## src/rtl/mem_arbiter_if.sv

```systemverilog
// Bus bundle between the fetch/MEM-stage clients, the arbiter and the shared memory.
// The arbiter takes the slave view; a client/memory model takes the master view.
interface mem_arbiter_if;
  logic        if_req_i;
  logic [31:0] if_addr_i;
  logic        if_abort_i;
  logic        if_ready_o;
  logic [31:0] if_rdata_o;

  logic        dm_req_i;
  logic        dm_we_i;
  logic [31:0] dm_addr_i;
  logic [31:0] dm_wdata_i;
  logic        dm_ready_o;
  logic [31:0] dm_rdata_o;

  logic        mem_req_o;
  logic        mem_we_o;
  logic [31:0] mem_addr_o;
  logic [31:0] mem_wdata_o;
  logic        mem_ack_i;
  logic [31:0] mem_rdata_i;

  logic        stall_o;
  logic        err_o;

  modport slave (
    input  if_req_i, if_addr_i, if_abort_i,
    output if_ready_o, if_rdata_o,
    input  dm_req_i, dm_we_i, dm_addr_i, dm_wdata_i,
    output dm_ready_o, dm_rdata_o,
    output mem_req_o, mem_we_o, mem_addr_o, mem_wdata_o,
    input  mem_ack_i, mem_rdata_i,
    output stall_o, err_o
  );

  modport master (
    output if_req_i, if_addr_i, if_abort_i,
    input  if_ready_o, if_rdata_o,
    output dm_req_i, dm_we_i, dm_addr_i, dm_wdata_i,
    input  dm_ready_o, dm_rdata_o,
    input  mem_req_o, mem_we_o, mem_addr_o, mem_wdata_o,
    output mem_ack_i, mem_rdata_i,
    input  stall_o, err_o
  );
endinterface

```

## src/rtl/mem_arbiter.sv

```systemverilog
// Fixed-priority (data over fetch) arbiter onto one single-port memory, with
// fetch-abort kill tracking and a sticky ack-timeout error.
module mem_arbiter #(
  parameter int TIMEOUT = 64
) (
  input  logic         clk_i,
  input  logic         rst_i,
  mem_arbiter_if.slave bus
);

  typedef enum logic [2:0] {IDLE, BUSY_D, BUSY_I, DONE_D, DONE_I} state_t;

  localparam logic [9:0] TO_LAST = 10'(TIMEOUT - 1);

  state_t      state_q, state_d;
  logic        we_q;
  logic [31:0] addr_q, wdata_q;
  logic [31:0] dm_rdata_q, if_rdata_q;
  logic [9:0]  cnt_q;
  logic        kill_q, err_q;

  logic busy, ack, tmo, fin;

  assign busy = (state_q == BUSY_D) || (state_q == BUSY_I);
  assign ack  = busy & bus.mem_ack_i;
  // An ack on the last allowed cycle wins over the timeout.
  assign tmo  = busy & ~bus.mem_ack_i & (cnt_q == TO_LAST);
  assign fin  = ack | tmo;

  always_comb begin
    state_d = state_q;
    unique case (state_q)
      IDLE: begin
        if (bus.dm_req_i)                          state_d = BUSY_D;
        else if (bus.if_req_i && !bus.if_abort_i)  state_d = BUSY_I;
      end
      BUSY_D:  if (fin) state_d = DONE_D;
      BUSY_I:  if (fin) state_d = DONE_I;
      DONE_D:  state_d = IDLE;
      DONE_I:  state_d = IDLE;
      default: state_d = IDLE;
    endcase
  end

  always_ff @(posedge clk_i) begin
    if (rst_i) begin
      state_q    <= IDLE;
      we_q       <= 1'b0;
      addr_q     <= '0;
      wdata_q    <= '0;
      dm_rdata_q <= '0;
      if_rdata_q <= '0;
      cnt_q      <= '0;
      kill_q     <= 1'b0;
      err_q      <= 1'b0;
    end else begin
      state_q <= state_d;

      if (state_q == IDLE) begin
        cnt_q <= '0;
        if (bus.dm_req_i) begin
          we_q    <= bus.dm_we_i;
          addr_q  <= bus.dm_addr_i;
          wdata_q <= bus.dm_wdata_i;
        end else if (bus.if_req_i && !bus.if_abort_i) begin
          we_q   <= 1'b0;
          addr_q <= bus.if_addr_i;
        end
      end else if (busy && !bus.mem_ack_i) begin
        cnt_q <= cnt_q + 10'd1;
      end

      // The aborted fetch still completes on the bus; only its result is dropped.
      if (state_d == IDLE)
        kill_q <= 1'b0;
      else if (state_q == BUSY_I && bus.if_abort_i)
        kill_q <= 1'b1;

      if (state_q == BUSY_D && fin && !we_q)
        dm_rdata_q <= tmo ? 32'h0 : bus.mem_rdata_i;

      if (state_q == BUSY_I && fin && !kill_q && !bus.if_abort_i)
        if_rdata_q <= tmo ? 32'h0 : bus.mem_rdata_i;

      if (tmo)
        err_q <= 1'b1;
    end
  end

  assign bus.mem_req_o   = busy;
  assign bus.mem_we_o    = busy & we_q;
  assign bus.mem_addr_o  = addr_q;
  assign bus.mem_wdata_o = wdata_q;

  assign bus.dm_ready_o  = (state_q == DONE_D);
  assign bus.dm_rdata_o  = dm_rdata_q;
  assign bus.if_ready_o  = (state_q == DONE_I) & ~kill_q & ~bus.if_abort_i;
  assign bus.if_rdata_o  = if_rdata_q;

  assign bus.stall_o = (bus.dm_req_i & ~bus.dm_ready_o) |
                       (bus.if_req_i & ~bus.if_ready_o & ~bus.if_abort_i);
  assign bus.err_o   = err_q;

endmodule

```

## src/flat_wrapper.sv

```systemverilog
// flat-port wrapper written by rule: the top's interface ports become plain ports
module mem_arbiter_flat 
#(
  parameter int TIMEOUT = 64
)
  (clk_i, rst_i, bus_if_req_i, bus_if_addr_i, bus_if_abort_i, bus_if_ready_o, bus_if_rdata_o, bus_dm_req_i, bus_dm_we_i, bus_dm_addr_i, bus_dm_wdata_i, bus_dm_ready_o, bus_dm_rdata_o, bus_mem_req_o, bus_mem_we_o, bus_mem_addr_o, bus_mem_wdata_o, bus_mem_ack_i, bus_mem_rdata_i, bus_stall_o, bus_err_o);
  mem_arbiter_if bus_i ();
  input  logic clk_i;
  input  logic rst_i;
  input wire logic [$bits(bus_i.if_req_i)-1:0] bus_if_req_i;
  input wire logic [$bits(bus_i.if_addr_i)-1:0] bus_if_addr_i;
  input wire logic [$bits(bus_i.if_abort_i)-1:0] bus_if_abort_i;
  output wire logic [$bits(bus_i.if_ready_o)-1:0] bus_if_ready_o;
  output wire logic [$bits(bus_i.if_rdata_o)-1:0] bus_if_rdata_o;
  input wire logic [$bits(bus_i.dm_req_i)-1:0] bus_dm_req_i;
  input wire logic [$bits(bus_i.dm_we_i)-1:0] bus_dm_we_i;
  input wire logic [$bits(bus_i.dm_addr_i)-1:0] bus_dm_addr_i;
  input wire logic [$bits(bus_i.dm_wdata_i)-1:0] bus_dm_wdata_i;
  output wire logic [$bits(bus_i.dm_ready_o)-1:0] bus_dm_ready_o;
  output wire logic [$bits(bus_i.dm_rdata_o)-1:0] bus_dm_rdata_o;
  output wire logic [$bits(bus_i.mem_req_o)-1:0] bus_mem_req_o;
  output wire logic [$bits(bus_i.mem_we_o)-1:0] bus_mem_we_o;
  output wire logic [$bits(bus_i.mem_addr_o)-1:0] bus_mem_addr_o;
  output wire logic [$bits(bus_i.mem_wdata_o)-1:0] bus_mem_wdata_o;
  input wire logic [$bits(bus_i.mem_ack_i)-1:0] bus_mem_ack_i;
  input wire logic [$bits(bus_i.mem_rdata_i)-1:0] bus_mem_rdata_i;
  output wire logic [$bits(bus_i.stall_o)-1:0] bus_stall_o;
  output wire logic [$bits(bus_i.err_o)-1:0] bus_err_o;
  assign bus_i.if_req_i = bus_if_req_i;
  assign bus_i.if_addr_i = bus_if_addr_i;
  assign bus_i.if_abort_i = bus_if_abort_i;
  assign bus_if_ready_o = bus_i.if_ready_o;
  assign bus_if_rdata_o = bus_i.if_rdata_o;
  assign bus_i.dm_req_i = bus_dm_req_i;
  assign bus_i.dm_we_i = bus_dm_we_i;
  assign bus_i.dm_addr_i = bus_dm_addr_i;
  assign bus_i.dm_wdata_i = bus_dm_wdata_i;
  assign bus_dm_ready_o = bus_i.dm_ready_o;
  assign bus_dm_rdata_o = bus_i.dm_rdata_o;
  assign bus_mem_req_o = bus_i.mem_req_o;
  assign bus_mem_we_o = bus_i.mem_we_o;
  assign bus_mem_addr_o = bus_i.mem_addr_o;
  assign bus_mem_wdata_o = bus_i.mem_wdata_o;
  assign bus_i.mem_ack_i = bus_mem_ack_i;
  assign bus_i.mem_rdata_i = bus_mem_rdata_i;
  assign bus_stall_o = bus_i.stall_o;
  assign bus_err_o = bus_i.err_o;
  mem_arbiter #(.TIMEOUT(TIMEOUT)) u_core (.clk_i(clk_i), .rst_i(rst_i), .bus(bus_i));
endmodule
```

## config.mk

```make
export PLATFORM = asap7
export DESIGN_NAME = mem_arbiter_flat
export DESIGN_NICKNAME = d
export VERILOG_FILES = /design/src/rtl/mem_arbiter_if.sv /design/src/rtl/mem_arbiter.sv /design/src/flat_wrapper.sv
export SDC_FILE = /design/constraint.sdc
export NUM_CORES = 1
export LEC_CHECK = 0
export BUFFER_PORTS_ARGS = -buffer_cell BUFx2_ASAP7_75t_R
export CAP_MARGIN = 5
export CORE_MARGIN = 1.5
export CORE_UTILIZATION = 40
export CORNER = TC
export CTS_CLUSTER_SIZE = 14
export DETAILED_ROUTE_END_ITERATION = 7
export GPL_TIMING_DRIVEN = 0
export PLACE_DENSITY_LB_ADDON = 0.12
export SLEW_MARGIN = 15
export SYNTH_ARGS = -nofsm -noshare
export SYNTH_HDL_FRONTEND = slang
export SYNTH_SLANG_ARGS = --single-unit
```

## constraint.sdc

```tcl
# times in ps, capacitances in fF
create_clock -name clk_i -period 270 [get_ports clk_i]
set_clock_uncertainty 15 [all_clocks]
set_input_delay 54 -clock clk_i [delete_from_list [all_inputs] [get_ports clk_i]]
set_output_delay 54 -clock clk_i [all_outputs]
set_load 1 [all_outputs]
```

**Word-level counts from Yosys, hierarchy flattened**

Cells that the tools add are included.

- $add $sub $neg: 1
- Equal/unequal tests: 5
- Mux-type cells: 10
- Bitwise operators: 16
- Reduce and logical (&&, ||, !) cells: 20

Operators with widths:

| operator | count |
|---|---|
| $mux W32 | 3 |
| $mux W3 | 4 |
| $add A10 B1 Y10 const B | 1 |
| $eq A10 B6 Y1 const B | 1 |
| $and A1 B1 Y1 | 9 |
| $pmux W3 S3 | 1 |
| $logic_and A1 B1 Y1 | 8 |
| $eq A3 B2 Y1 const B | 2 |
| $logic_not A3 Y1 | 2 |
| $not A1 Y1 | 5 |
| $logic_not A1 Y1 | 4 |
| $reduce_and A2 Y1 | 2 |
| $reduce_or A2 Y1 | 2 |
| $eq A3 B1 Y1 const B | 1 |
| $eq A3 B3 Y1 const B | 1 |
| $mux W1 | 2 |
| $or A1 B1 Y1 | 2 |
| $reduce_bool A2 Y1 | 1 |
| $logic_or A1 B1 Y1 | 1 |

- Register bits after elaboration: 144
- Word-level logic and storage cells: 61

**Depth between registers and ports, before layout**

Gate-level depths: netlist of run 1.

- Word-level depth: 9
- Gate-level depth with buffers: 7
- Mapped depth without buffers: 5

**Worst setup path after synthesis of run 1**

No wires, ideal clock.

- Path kind: register -> register
- Start point: reg u_core.cnt_q[2]
- End point: reg u_core.cnt_q[9]
- Library setup time: 18.7 ps
- Arrival: 274.5 ps
- Required time: 236.3 ps
- Setup slack: -38.2 ps
- Stages on the path, launching flop included: 6
- Period minus slack after synthesis: 308.2 ps
- Cell sequence: DFFHQNx1 -> OR5x1 -> OR4x1 -> OR5x1 -> XOR2x2 -> AND2x2

- Longest elaborated chain between the ends: 1

Ends and longest elaborated chain:

| what | RTL line | source |
|---|---|---|
| start, declared | mem_arbiter.sv:19 | `logic [9:0] cnt_q;` |
| start signal, assigned | mem_arbiter.sv:70 | `cnt_q <= cnt_q + 10'd1;` |
| $add A10 B1 Y10 | mem_arbiter.sv:70 |  |

Every way passes these cells.
A chain may end at the register's enable or synchronous reset.

**Worst setup path in the final report of run 1**

- Start point: reg u_core.state_q[0]
- End point: out bus_stall_o

- Longest elaborated chain between the ends: 7
- Elaborated cells on any way between the ends: 10

Ends and longest elaborated chain:

| what | RTL line | source |
|---|---|---|
| start, declared | mem_arbiter.sv:15 | `state_t state_q, state_d;` |
| start signal, assigned | mem_arbiter.sv:57 | `state_q <= state_d;` |
| $eq A3 B3 Y1 | mem_arbiter.sv:97 | `assign bus.if_ready_o = (state_q == DONE_I) & ~kill_q & ~bus.if_abort_i;` |
| $and A1 B1 Y1 (2 in a row) | mem_arbiter.sv:97 |  |
| $not A1 Y1 | mem_arbiter.sv:101 | `(bus.if_req_i & ~bus.if_ready_o & ~bus.if_abort_i);` |
| $and A1 B1 Y1 (2 in a row) | mem_arbiter.sv:101 |  |
| $or A1 B1 Y1 (*) | mem_arbiter.sv:100 | `assign bus.stall_o = (bus.dm_req_i & ~bus.dm_ready_o) \|` |
| end, declared | flat_wrapper.sv:27 | `output wire logic [$bits(bus_i.stall_o)-1:0] bus_stall_o;` |

Mark *: on every way between the ends. The rest lies on a longest branch, timed or not.

==> results of run 1 <==
[cells by family (layout without fill, tap and decap cells)]
| family | after synthesis | after routing | synth area share [%] |
|---|---|---|---|
| DFF | 144 | 144 | 45.98 |
| buffers and inverters | 192 | 590 | 11.08 |
| and+or+nand+nor | 214 | 215 | 21.33 |
| xor gates and xnor gates | 5 | 5 | 0.8941 |
| AOI/OAI and AO/OA | 171 | 171 | 20.71 |
[routing by layer]
layer	routed length (um)	share of wire, %	track usage [%]	vias to the layer above
M2	939	37	18.62	3923
M7	0	0	0	-
M4	331	13	6.014	156
M6	0	0	0	0
M3	1079	43	16.31	479
M1	-	-	-	3153
M5	158	6.3	3.452	0
[cell type report]
class / instances / area (um2)
Clock buffer: 23 / 4.709
Multi-Input combinational cell: 391 / 40.08
Inverter: 141 / 6.167
Timing Repair Buffer: 368 / 27.82
Tap cell: 110 / 3.208
Buffer: 50 / 4.243
Fill cell: 1286 / 94.71
Sequential cell: 144 / 41.99
Clock inverter: 8 / 0.8019
[sequential cells by signal (all words and copies together) (netlist names)]
register	flops
u_core.bus.mem_addr_o	32
u_core.kill_q	1
u_core.we_q	1
u_core.bus.mem_wdata_o	32
u_core.cnt_q	10
u_core.bus.dm_rdata_o	32
u_core.state_q	3
u_core.bus.err_o	1
u_core.bus.if_rdata_o	32
[how the worst max path moves through the flow]
stage                            from                   endpoint  slack (ps)
global route        u_core.state_q[0]                bus_stall_o         -73
floorplan             u_core.cnt_q[0]            u_core.cnt_q[9]         -29
detailed placement    u_core.cnt_q[8]  u_core.bus.if_rdata_o[29]         -42
CTS                 u_core.state_q[0]                bus_stall_o         -68
global placement      u_core.cnt_q[8]  u_core.bus.if_rdata_o[30]         -45
finish              u_core.state_q[0]                bus_stall_o         -65
[tightest hold or removal path: cells and delay by family]
kind,cells,cell delay [ps]
AO/OA/AOI/OAI,1,23
buffers and inverters,1,20
AND/OR/NAND/NOR,1,16
[where the power goes]
part / leakage, nW / switching (mW) / internal [mW]
Sequential: 32.1 / 0.0214 / 0.697
Combinational: 87.1 / 0.140 / 0.178
Clock: 8.04 / 0.268 / 0.379
[placed cells by master, fill, tap and decap left out, types with 3 or more instances in the layout]
cell type	n
AO21x2	29
BUFx3	26
AO21x1	36
INVx6	3
OR4x1	3
DFFHQNx1	144
AO22x2	30
OR5x1	4
OR2x2	35
AND4x1	33
AND3x1	11
INVx1	141
INVx5	3
BUFx6f	16
OR3x1	7
AND2x2	41
OA211x2	65
BUFx10	17
NOR2x1	36
OAI21x1	4
NAND2x1	39
BUFx2	377
[per-stage QoR]
| step | hold WS [ps] | std cells |
|---|---|---|
| floorplan | 36.92 | 726 |
| global placement | 38.64 | 1103 |
| detailed placement | 39.16 | 1103 |
| CTS | 0.7378 | 1222 |
| global route | 0.1965 | 1235 |
| finish | 2.084 | 1235 |
[repair_timing]
item	4_1_cts	5_1_grt
gates resized for setup	55	12
endpoints found under the hold margin	65	9
setup buffers	17	4
hold buffers	65	9
endpoints found under the setup margin	92	132
gates cloned	7	0
pin swaps	49	13
==> impl_results.md, run 1 <==
- Status: finished, violations left
- Failing checks: negative setup slack
- Critical path endpoint category: output pin
- Final worst slack: -64.77 ps
- Delay-heaviest family, CP: buffers and inverters
- Fmax: approximately 3000 MHz
- Sequential fraction of the synthesis area: 45.98%
- Final hold vios: 0
- Number of global-route vias before repair: 7273
- GRT Total Usage: between 8 and 9%
- Routed Wire Length: 2509 um
- Worst-Margin Slew: just under 70 ps
- Synth warn: 1
- Netlist cell types: 28
- Antenna-violating nets left: 0
- Slowest CP cell: DFFHQNx1
- Synth Cell Area: between 90 and 100 um2
- Setup slack, reg-to-reg: -47 ps
- Max-cap violations: 0
- WHS Path Cells: 3
- Hold path start: bus_if_abort_i
- Num CTS Buffers: 17
- Async set-reset flop share out of synthesis: 0%
- Num rows: 55
- Drt drc: 0
- CTS tree: built
- DP Wirelength: around 1900 um
- Syn Inst Count: around 730
- Core Box Area: between 200 and 250 um2
- CTS clk-pin slew, worst paths: ~15 ps
- Crit path top cell by count: BUFx3
- H-tree Lvls: 4
- CP required: between 200 and 250 ps
- Register bit total from synthesis: ~140
- Avg Inst Size Synth: between 0.1 and 0.15 um2
- Avg WL per Cell: 2.032 um
- Reg2Reg Depth: 8
- Total chip power: roughly 1.7 mW
- Min Tclk post-route: approximately 330 ps
- CTS root buffer: BUFx4
- Routability Congestion: roughly 0.55
- Setup_tns: -2569 ps
- Leading area contributor after synthesis: DFFHQNx1
- Unrepaired setup endpoints after global routing: yes
- Pin count of the biggest net entering global routing: 17
- First-pass GRT wire length: approximately 3700 um
- Post-DP Area: 114.1 um2
- Max VDD drop: between 4 and 5 mV
- Vias: ~7700
- Worst path cell trace: BUFx3, BUFx6f, OR3x1, AO32x1, BUFx3
- CP Max Fanout: 3
- IO Pins: 269
- Die ar.: roughly 330 um2
- Critical path depth: 5
- Top-count cell post-synth: DFFHQNx1
- Post-synth net total: roughly 860
- Die Wd: about 18 um
- Initial drt markers: between 100 and 150
- Fin area: ~130 um2
- CTS Buffer Depth: 2
- CP startpoint kind: register
- DR pass1 iterations: 4
- Post-synth top flop: DFFHQNx1
- Headroom to the max-slew limit: about four fifths
- FF-to-FF End: u_core.bus.if_rdata_o[7]
- Tcrit/Tclk final: 124.0%
- Synth-to-layout area growth: 41.29%
- Share of cells above drive strength 1: 58.67%
- Hold Crit Class: in -> reg
- Dpl ws: -42.19 ps
- Worst Path Buf+Inv: 3
- Critical path type: reg -> out
- Cell area power density: 13050 nW/um2
- Synth top cells by count: DFFHQNx1 (144), INVx1 (141), OA211x2 (65)
- Max Slew Vio Count: 0
- Nets: 1248
- CTS Sinks: 144
- R2R Path Start: u_core.state_q[0]
- Synth top area cells: DFFHQNx1 (46%), OA211x2 (8.3%), INVx1 (6.8%)
- GRT overflow: 0
- Starting density of the core: 40.81%
- Hold endpoint: u_core.kill_q
- Worst Path Arrival: 266 ps
- # setup viols final: 97
- Skew-Pair Late Insertion Delay: about 83 ps
- IO Port Bufs: 267
- Vias/cell: 6.244
- Die height: 18.11 um
- Leakage power: roughly 130 nW
- Yosys top cell area share: 45.98%
- Final core occ: between 50% and 60%
- Max stage delay on crit path: between 50 and 60 ps
- Antenna diode count: 0
(Power assumes the default switching activity.)
==> run 2, diff against run 1 <==
REMOVE_ABC_BUFFERS = 1   (was default)
==> impl_results.md, run 2 (synthesis gave the netlist of run 1 again) <==
- Die Wd: ~18 um
- Failing checks: negative setup slack
- Starting density of the core: 40.81%
- Setup slack, reg-to-reg: -48 ps
- Avg WL per Cell: approximately 2.2 um
- Initial drt markers: roughly 190
- Dpl ws: -210.0 ps
- H-tree Lvls: 4
- Tcrit/Tclk final: 121.9%
- Max-cap violations: 0
- IO Port Bufs: about 270
- Max VDD drop: ~4.5 mV
- Vias/cell: about 6.5
- GRT overflow: 0
- IO Pins: 269
- CP Max Fanout: 4
- Final hold vios: 0
- Critical path endpoint category: output pin
- Nets: between 1000 and 1500
- Fmax: just over 3000 MHz
- Die ar.: between 300 and 400 um2
- First-pass GRT wire length: approximately 4000 um
- CTS Sinks: around 140
- Headroom to the max-slew limit: between 50% and 60%
- CP startpoint kind: register
- WHS Path Cells: 2
- Drt drc: 0
- Num rows: 55
- Num CTS Buffers: 17
- Most common cell after layout, fill and taps aside: BUFx2
- CTS tree: built
- Total chip power: between 1.5 and 2 mW
- Antenna-violating nets left: 0
- Critical path type: reg -> out
- Final core occ: around 59%
- GRT Total Usage: under 10%
- Final worst slack: -59.11 ps
- Hold path start: rst_i
- Status: finished, violations left
- CP required: 201 ps
- Min Tclk post-route: between 300 and 400 ps
- Routability Congestion: approximately 0.54
- FF/Latch Area: 41.99 um2
- Worst Path Arrival: between 200 and 300 ps
- Number of fill cells: 1246
- Routed Wire Length: between 2000 and 3000 um
- DP Wirelength: around 1600 um
- Number of global-route vias before repair: approximately 7400
- Multi-input gate area: between 40 and 50 um2
- Worst-Margin Slew: around 140 ps
- DR pass1 iterations: 4
- Share of cells above drive strength 1: a little under three fifths
- Reg2Reg Depth: 8
- Synth-to-layout area growth: 43.35%
- FF-to-FF End: u_core.cnt_q[9]
- Max Slew Vio Count: 0
- Vias: 8007
- CTS Buffer Depth: 2
- # setup viols final: roughly 140
- CTS root buffer: BUFx4
- R2R Path Start: u_core.state_q[1]
- Unrepaired setup endpoints after global routing: yes
- Commonest cells after routing, fill and taps aside: BUFx2 (355), DFFHQNx1 (144), INVx1 (137), OA211x2 (66), AND2x2 (40)
- Die height: around 18 um
- Cell area power density: around 13000 nW/um2
- Leakage power: about 130 nW
- Pin count of the biggest net entering global routing: a little under 50
- Hold Crit Class: in -> reg
- Antenna diode count: 0
- Skew-Pair Late Insertion Delay: 85 ps
- Hold endpoint: u_core.bus.err_o
- CTS clk-pin slew, worst paths: around 18 ps
- Core Box Area: roughly 220 um2
run 2: cell types whose count changed in the layout (fill, tap and decap cells not counted), moves of 3 or more:
cell	delta
CKINVDCx5p33	+3
AO22x2	-24
INVx1	-4
OR4x2	+3
INVx2	+3
BUFx2	-22
OA21x2	+3
BUFx6f	+5
AO22x1	+24
run 2: cell type report:
class	instances	share of cell area, %
sequential	144	32.08
multi-input combinational	400	31.44
timing repair buffer	405	24.42
inverter	141	4.789
clock buffer	22	3.575
tap	110	2.450
clock inverter	10	1.247
run 2: worst max-delay path, stage by stage (launching register included):
cell and delay [ps]:
DFFHQNx1 55, BUFx3 27, AND3x4 29, OR2x2 26, AND2x2 20, BUFx3 18
run 2: how the worst max path moves through the flow:
stage                      start                        end  slack (ps)  cells after the start
6_report       u_core.state_q[2]               bus_mem_we_o         -59                      5
4_1_cts        u_core.state_q[2]                bus_stall_o         -59                      4
3_5_place_dp               rst_i  u_core.bus.dm_rdata_o[19]        -210                      5
5_1_grt        u_core.state_q[2]               bus_mem_we_o         -69                      5
2_1_floorplan              rst_i   u_core.bus.dm_rdata_o[0]        -175                      3
3_3_place_gp               rst_i  u_core.bus.dm_rdata_o[19]        -475                      4
run 2: metal layers:
| layer | vias to the layer above | wire length [um] | track usage [%] |
|---|---|---|---|
| M1 | 3168 | - | - |
| M2 | 4133 | 1053 | 21.36 |
| M3 | 563 | 1141 | 17.27 |
| M4 | 143 | 387 | 6.146 |
| M5 | 0 | 142 | 3.625 |
| M6 | 0 | 0 | 0 |
| M7 | - | 0 | 0 |
run 2: power by group:
group / internal [mW] / switching [mW]
Clock: 0.383 / 0.285
Sequential: 0.697 / 0.0213
Combinational: 0.184 / 0.145
Total: 1.26 / 0.451
run 2: what timing repair did:
| action | CTS | global route |
|---|---|---|
| pin swaps | 54 | 33 |
| hold endpoints to repair | 67 | 26 |
| gates cloned | 10 | 1 |
| setup endpoints to repair | 139 | 145 |
| hold buffers | 67 | 26 |
| gates resized for setup | 31 | 12 |
| setup buffers | 30 | 7 |
run 2: per-stage QoR:
stage / hold WS, ps / area (um2) / TNS (ps) / cells
floorplan: 33.71 / 87.36 / -15338 / 675
global placement: 39.07 / 110.1 / -51860 / 1053
detailed placement: 39.82 / 111.4 / -16093 / 1059
CTS: 0.4512 / 127.8 / -3465 / 1198
global route: 0.1732 / 130.9 / -4993 / 1232
finish: 2.199 / 130.9 / -3911 / 1232
==> run 3, diff against run 2 <==
CELL_PAD_IN_SITES_DETAIL_PLACEMENT = 1   (was default)
CELL_PAD_IN_SITES_GLOBAL_PLACEMENT = 2   (was default)
CORE_UTILIZATION = 28   (was 40)
MAX_ROUTING_LAYER = M5   (was default)
PLACE_DENSITY_LB_ADDON = 0.1   (was 0.12)
==> impl_results.md, run 3 (synthesis gave the netlist of run 1 again) <==
- Status: finished, violations left
- Die ar.: ~440 um2
- Fmax: between 3000 and 4000 MHz
- Routability Congestion: around 0.58
- CTS clk-pin slew, worst paths: 19 ps
- Hold path start: bus_if_abort_i
- Core Box Area: around 320 um2
- Pin count of the biggest net entering global routing: 49
- Num CTS Buffers: 17
- CP required: roughly 200 ps
- R2R Path Start: u_core.state_q[1]
- Starting density of the core: between 20% and 30%
- Unrepaired setup endpoints after global routing: yes
- Cell area power density: approximately 13000 nW/um2
- Final hold vios: 0
- Max stage delay on crit path: 65 ps
- Commonest cells after routing, fill and taps aside: BUFx2 (354), DFFHQNx1 (144), INVx1 (138), OA211x2 (66), AND2x2 (40)
- CP Max Fanout: 4
- Leakage power: around 130 nW
- Die Wd: 21.06 um
- CTS Sinks: roughly 140
- Synth-to-layout area growth: 43.62%
- Drt drc: 0
- CTS root buffer: BUFx4
- Min Tclk post-route: about 330 ps
- Critical path endpoint category: output pin
- Max Slew Vio Count: 0
- GRT Total Usage: about a tenth
- Num rows: 66
- Worst-Margin Slew: about 150 ps
- First-pass GRT wire length: approximately 4400 um
- Most common cell after layout, fill and taps aside: BUFx2
- Skew-Pair Late Insertion Delay: about 85 ps
- Nets: approximately 1200
- Worst Path Arrival: 264 ps
- IO Port Bufs: approximately 270
- CP startpoint kind: register
- Vias: about 8000
- Headroom to the max-slew limit: 51.91%
- Antenna-violating nets left: 0
- Max VDD drop: 4.084 mV
- IO Pins: approximately 270
- Hold endpoint: u_core.kill_q
- Die height: 21.06 um
- Dpl ws: -216.9 ps
- Number of global-route vias before repair: roughly 7500
- Avg WL per Cell: between 2 and 2.5 um
- DR pass1 iterations: 4
- CTS tree: built
- Antenna diode count: 0
- CTS Buffer Depth: 2
- GRT overflow: 0
- Final core occ: between 40 and 50%
- DP Wirelength: between 1500 and 2000 um
- Worst path cell trace: INVx1, AND3x4, OR2x2, AND2x2, BUFx3
- Setup slack, reg-to-reg: -59 ps
- Vias/cell: about 6.3
- Critical path type: reg -> out
- Final worst slack: -62.79 ps
- Routed Wire Length: a little over 3000 um
- FF-to-FF End: u_core.bus.if_rdata_o[8]
- Hold Crit Class: in -> reg
- # setup viols final: 103
- Initial drt markers: 89
- Slowest CP cell: DFFHQNx1
- WHS Path Cells: 3
- Reg2Reg Depth: 8
- Max-cap violations: 0
- H-tree Lvls: 4
- Share of cells above drive strength 1: 56.46%
- Failing checks: negative setup slack
- Tcrit/Tclk final: 123.3%
## run 3: cell types whose count changed in the layout (fill, tap and decap cells not counted), sizes merged
cell / previous run / this run
INV: 148 / 147
CKINVDC: 3 / 4
BUF: 427 / 422
AND4: 34 / 33
OR4: 6 / 4
## run 3: what timing repair did
action                                  4_1_cts  5_1_grt
resized for setup                            32       14
setup buffers                                26        5
endpoints found under the hold margin        81       11
hold buffers                                 81       11
cloned                                        7        3
pin swaps                                    25       50
endpoints found under the setup margin      140      134
## run 3: metrics by stage
step | area, um2 | hold WS [ps] | TNS [ps] | total power [mW] | std cells
4_1_cts | 129.3 | 0.1788 | -3625 | 1.772 | 1228
6_report | 131.1 | 4.275 | -3326 | 1.765 | 1246
5_1_grt | 131.1 | 0.2141 | -4251 | 1.817 | 1246
2_1_floorplan | 87.36 | 33.71 | -15338 | 0.9031 | 675
3_3_place_gp | 110.8 | 38.83 | -55950 | 1.025 | 1075
3_5_place_dp | 112.1 | 39.30 | -17357 | 1.025 | 1082
## run 3: worst max path at each step
stage                                 start                         to  slack [ps]  depth (start not counted)
final                     u_core.state_q[1]               bus_mem_we_o         -63                          5
after global routing      u_core.state_q[1]                bus_stall_o         -75                          4
after CTS                 u_core.state_q[2]               bus_mem_we_o         -70                          4
after detailed placement              rst_i  u_core.bus.dm_rdata_o[27]        -217                          5
after global placement                rst_i  u_core.bus.dm_rdata_o[27]        -508                          4
after floorplan                       rst_i   u_core.bus.dm_rdata_o[0]        -175                          3
## run 3: per-layer routing
| layer | global-route usage [%] | routed length [um] |
|---|---|---|
| M7 | - | 0 |
| M6 | - | 0 |
| M5 | 2.716 | 147 |
| M4 | 4.177 | 313 |
| M3 | 15.05 | 1304 |
| M2 | 18.46 | 1319 |
## run 3: layout make-up
class,count,area (um2)
Clock buffer,22,5.001
Sequential cell,144,41.99
Inverter,141,6.299
Timing Repair Buffer,400,31.29
Fill cell,2115,190.3
Clock inverter,10,2.012
Tap cell,132,3.849
Multi-Input combinational cell,397,40.71
## run 3: power breakdown
part	internal, mW	switching, mW	total, mW	leakage [nW]
Sequential	0.695	0.0206	0.716	32.1
Clock	0.418	0.306	0.724	9.15
Combinational	0.178	0.146	0.325	86.1
## run 3: critical path, delay by kind of cell, from the launching register on
kind	cells	cell delay [ps]
buffers and inverters	2	36
DFF	1	65
and+or+nand+nor	3	77
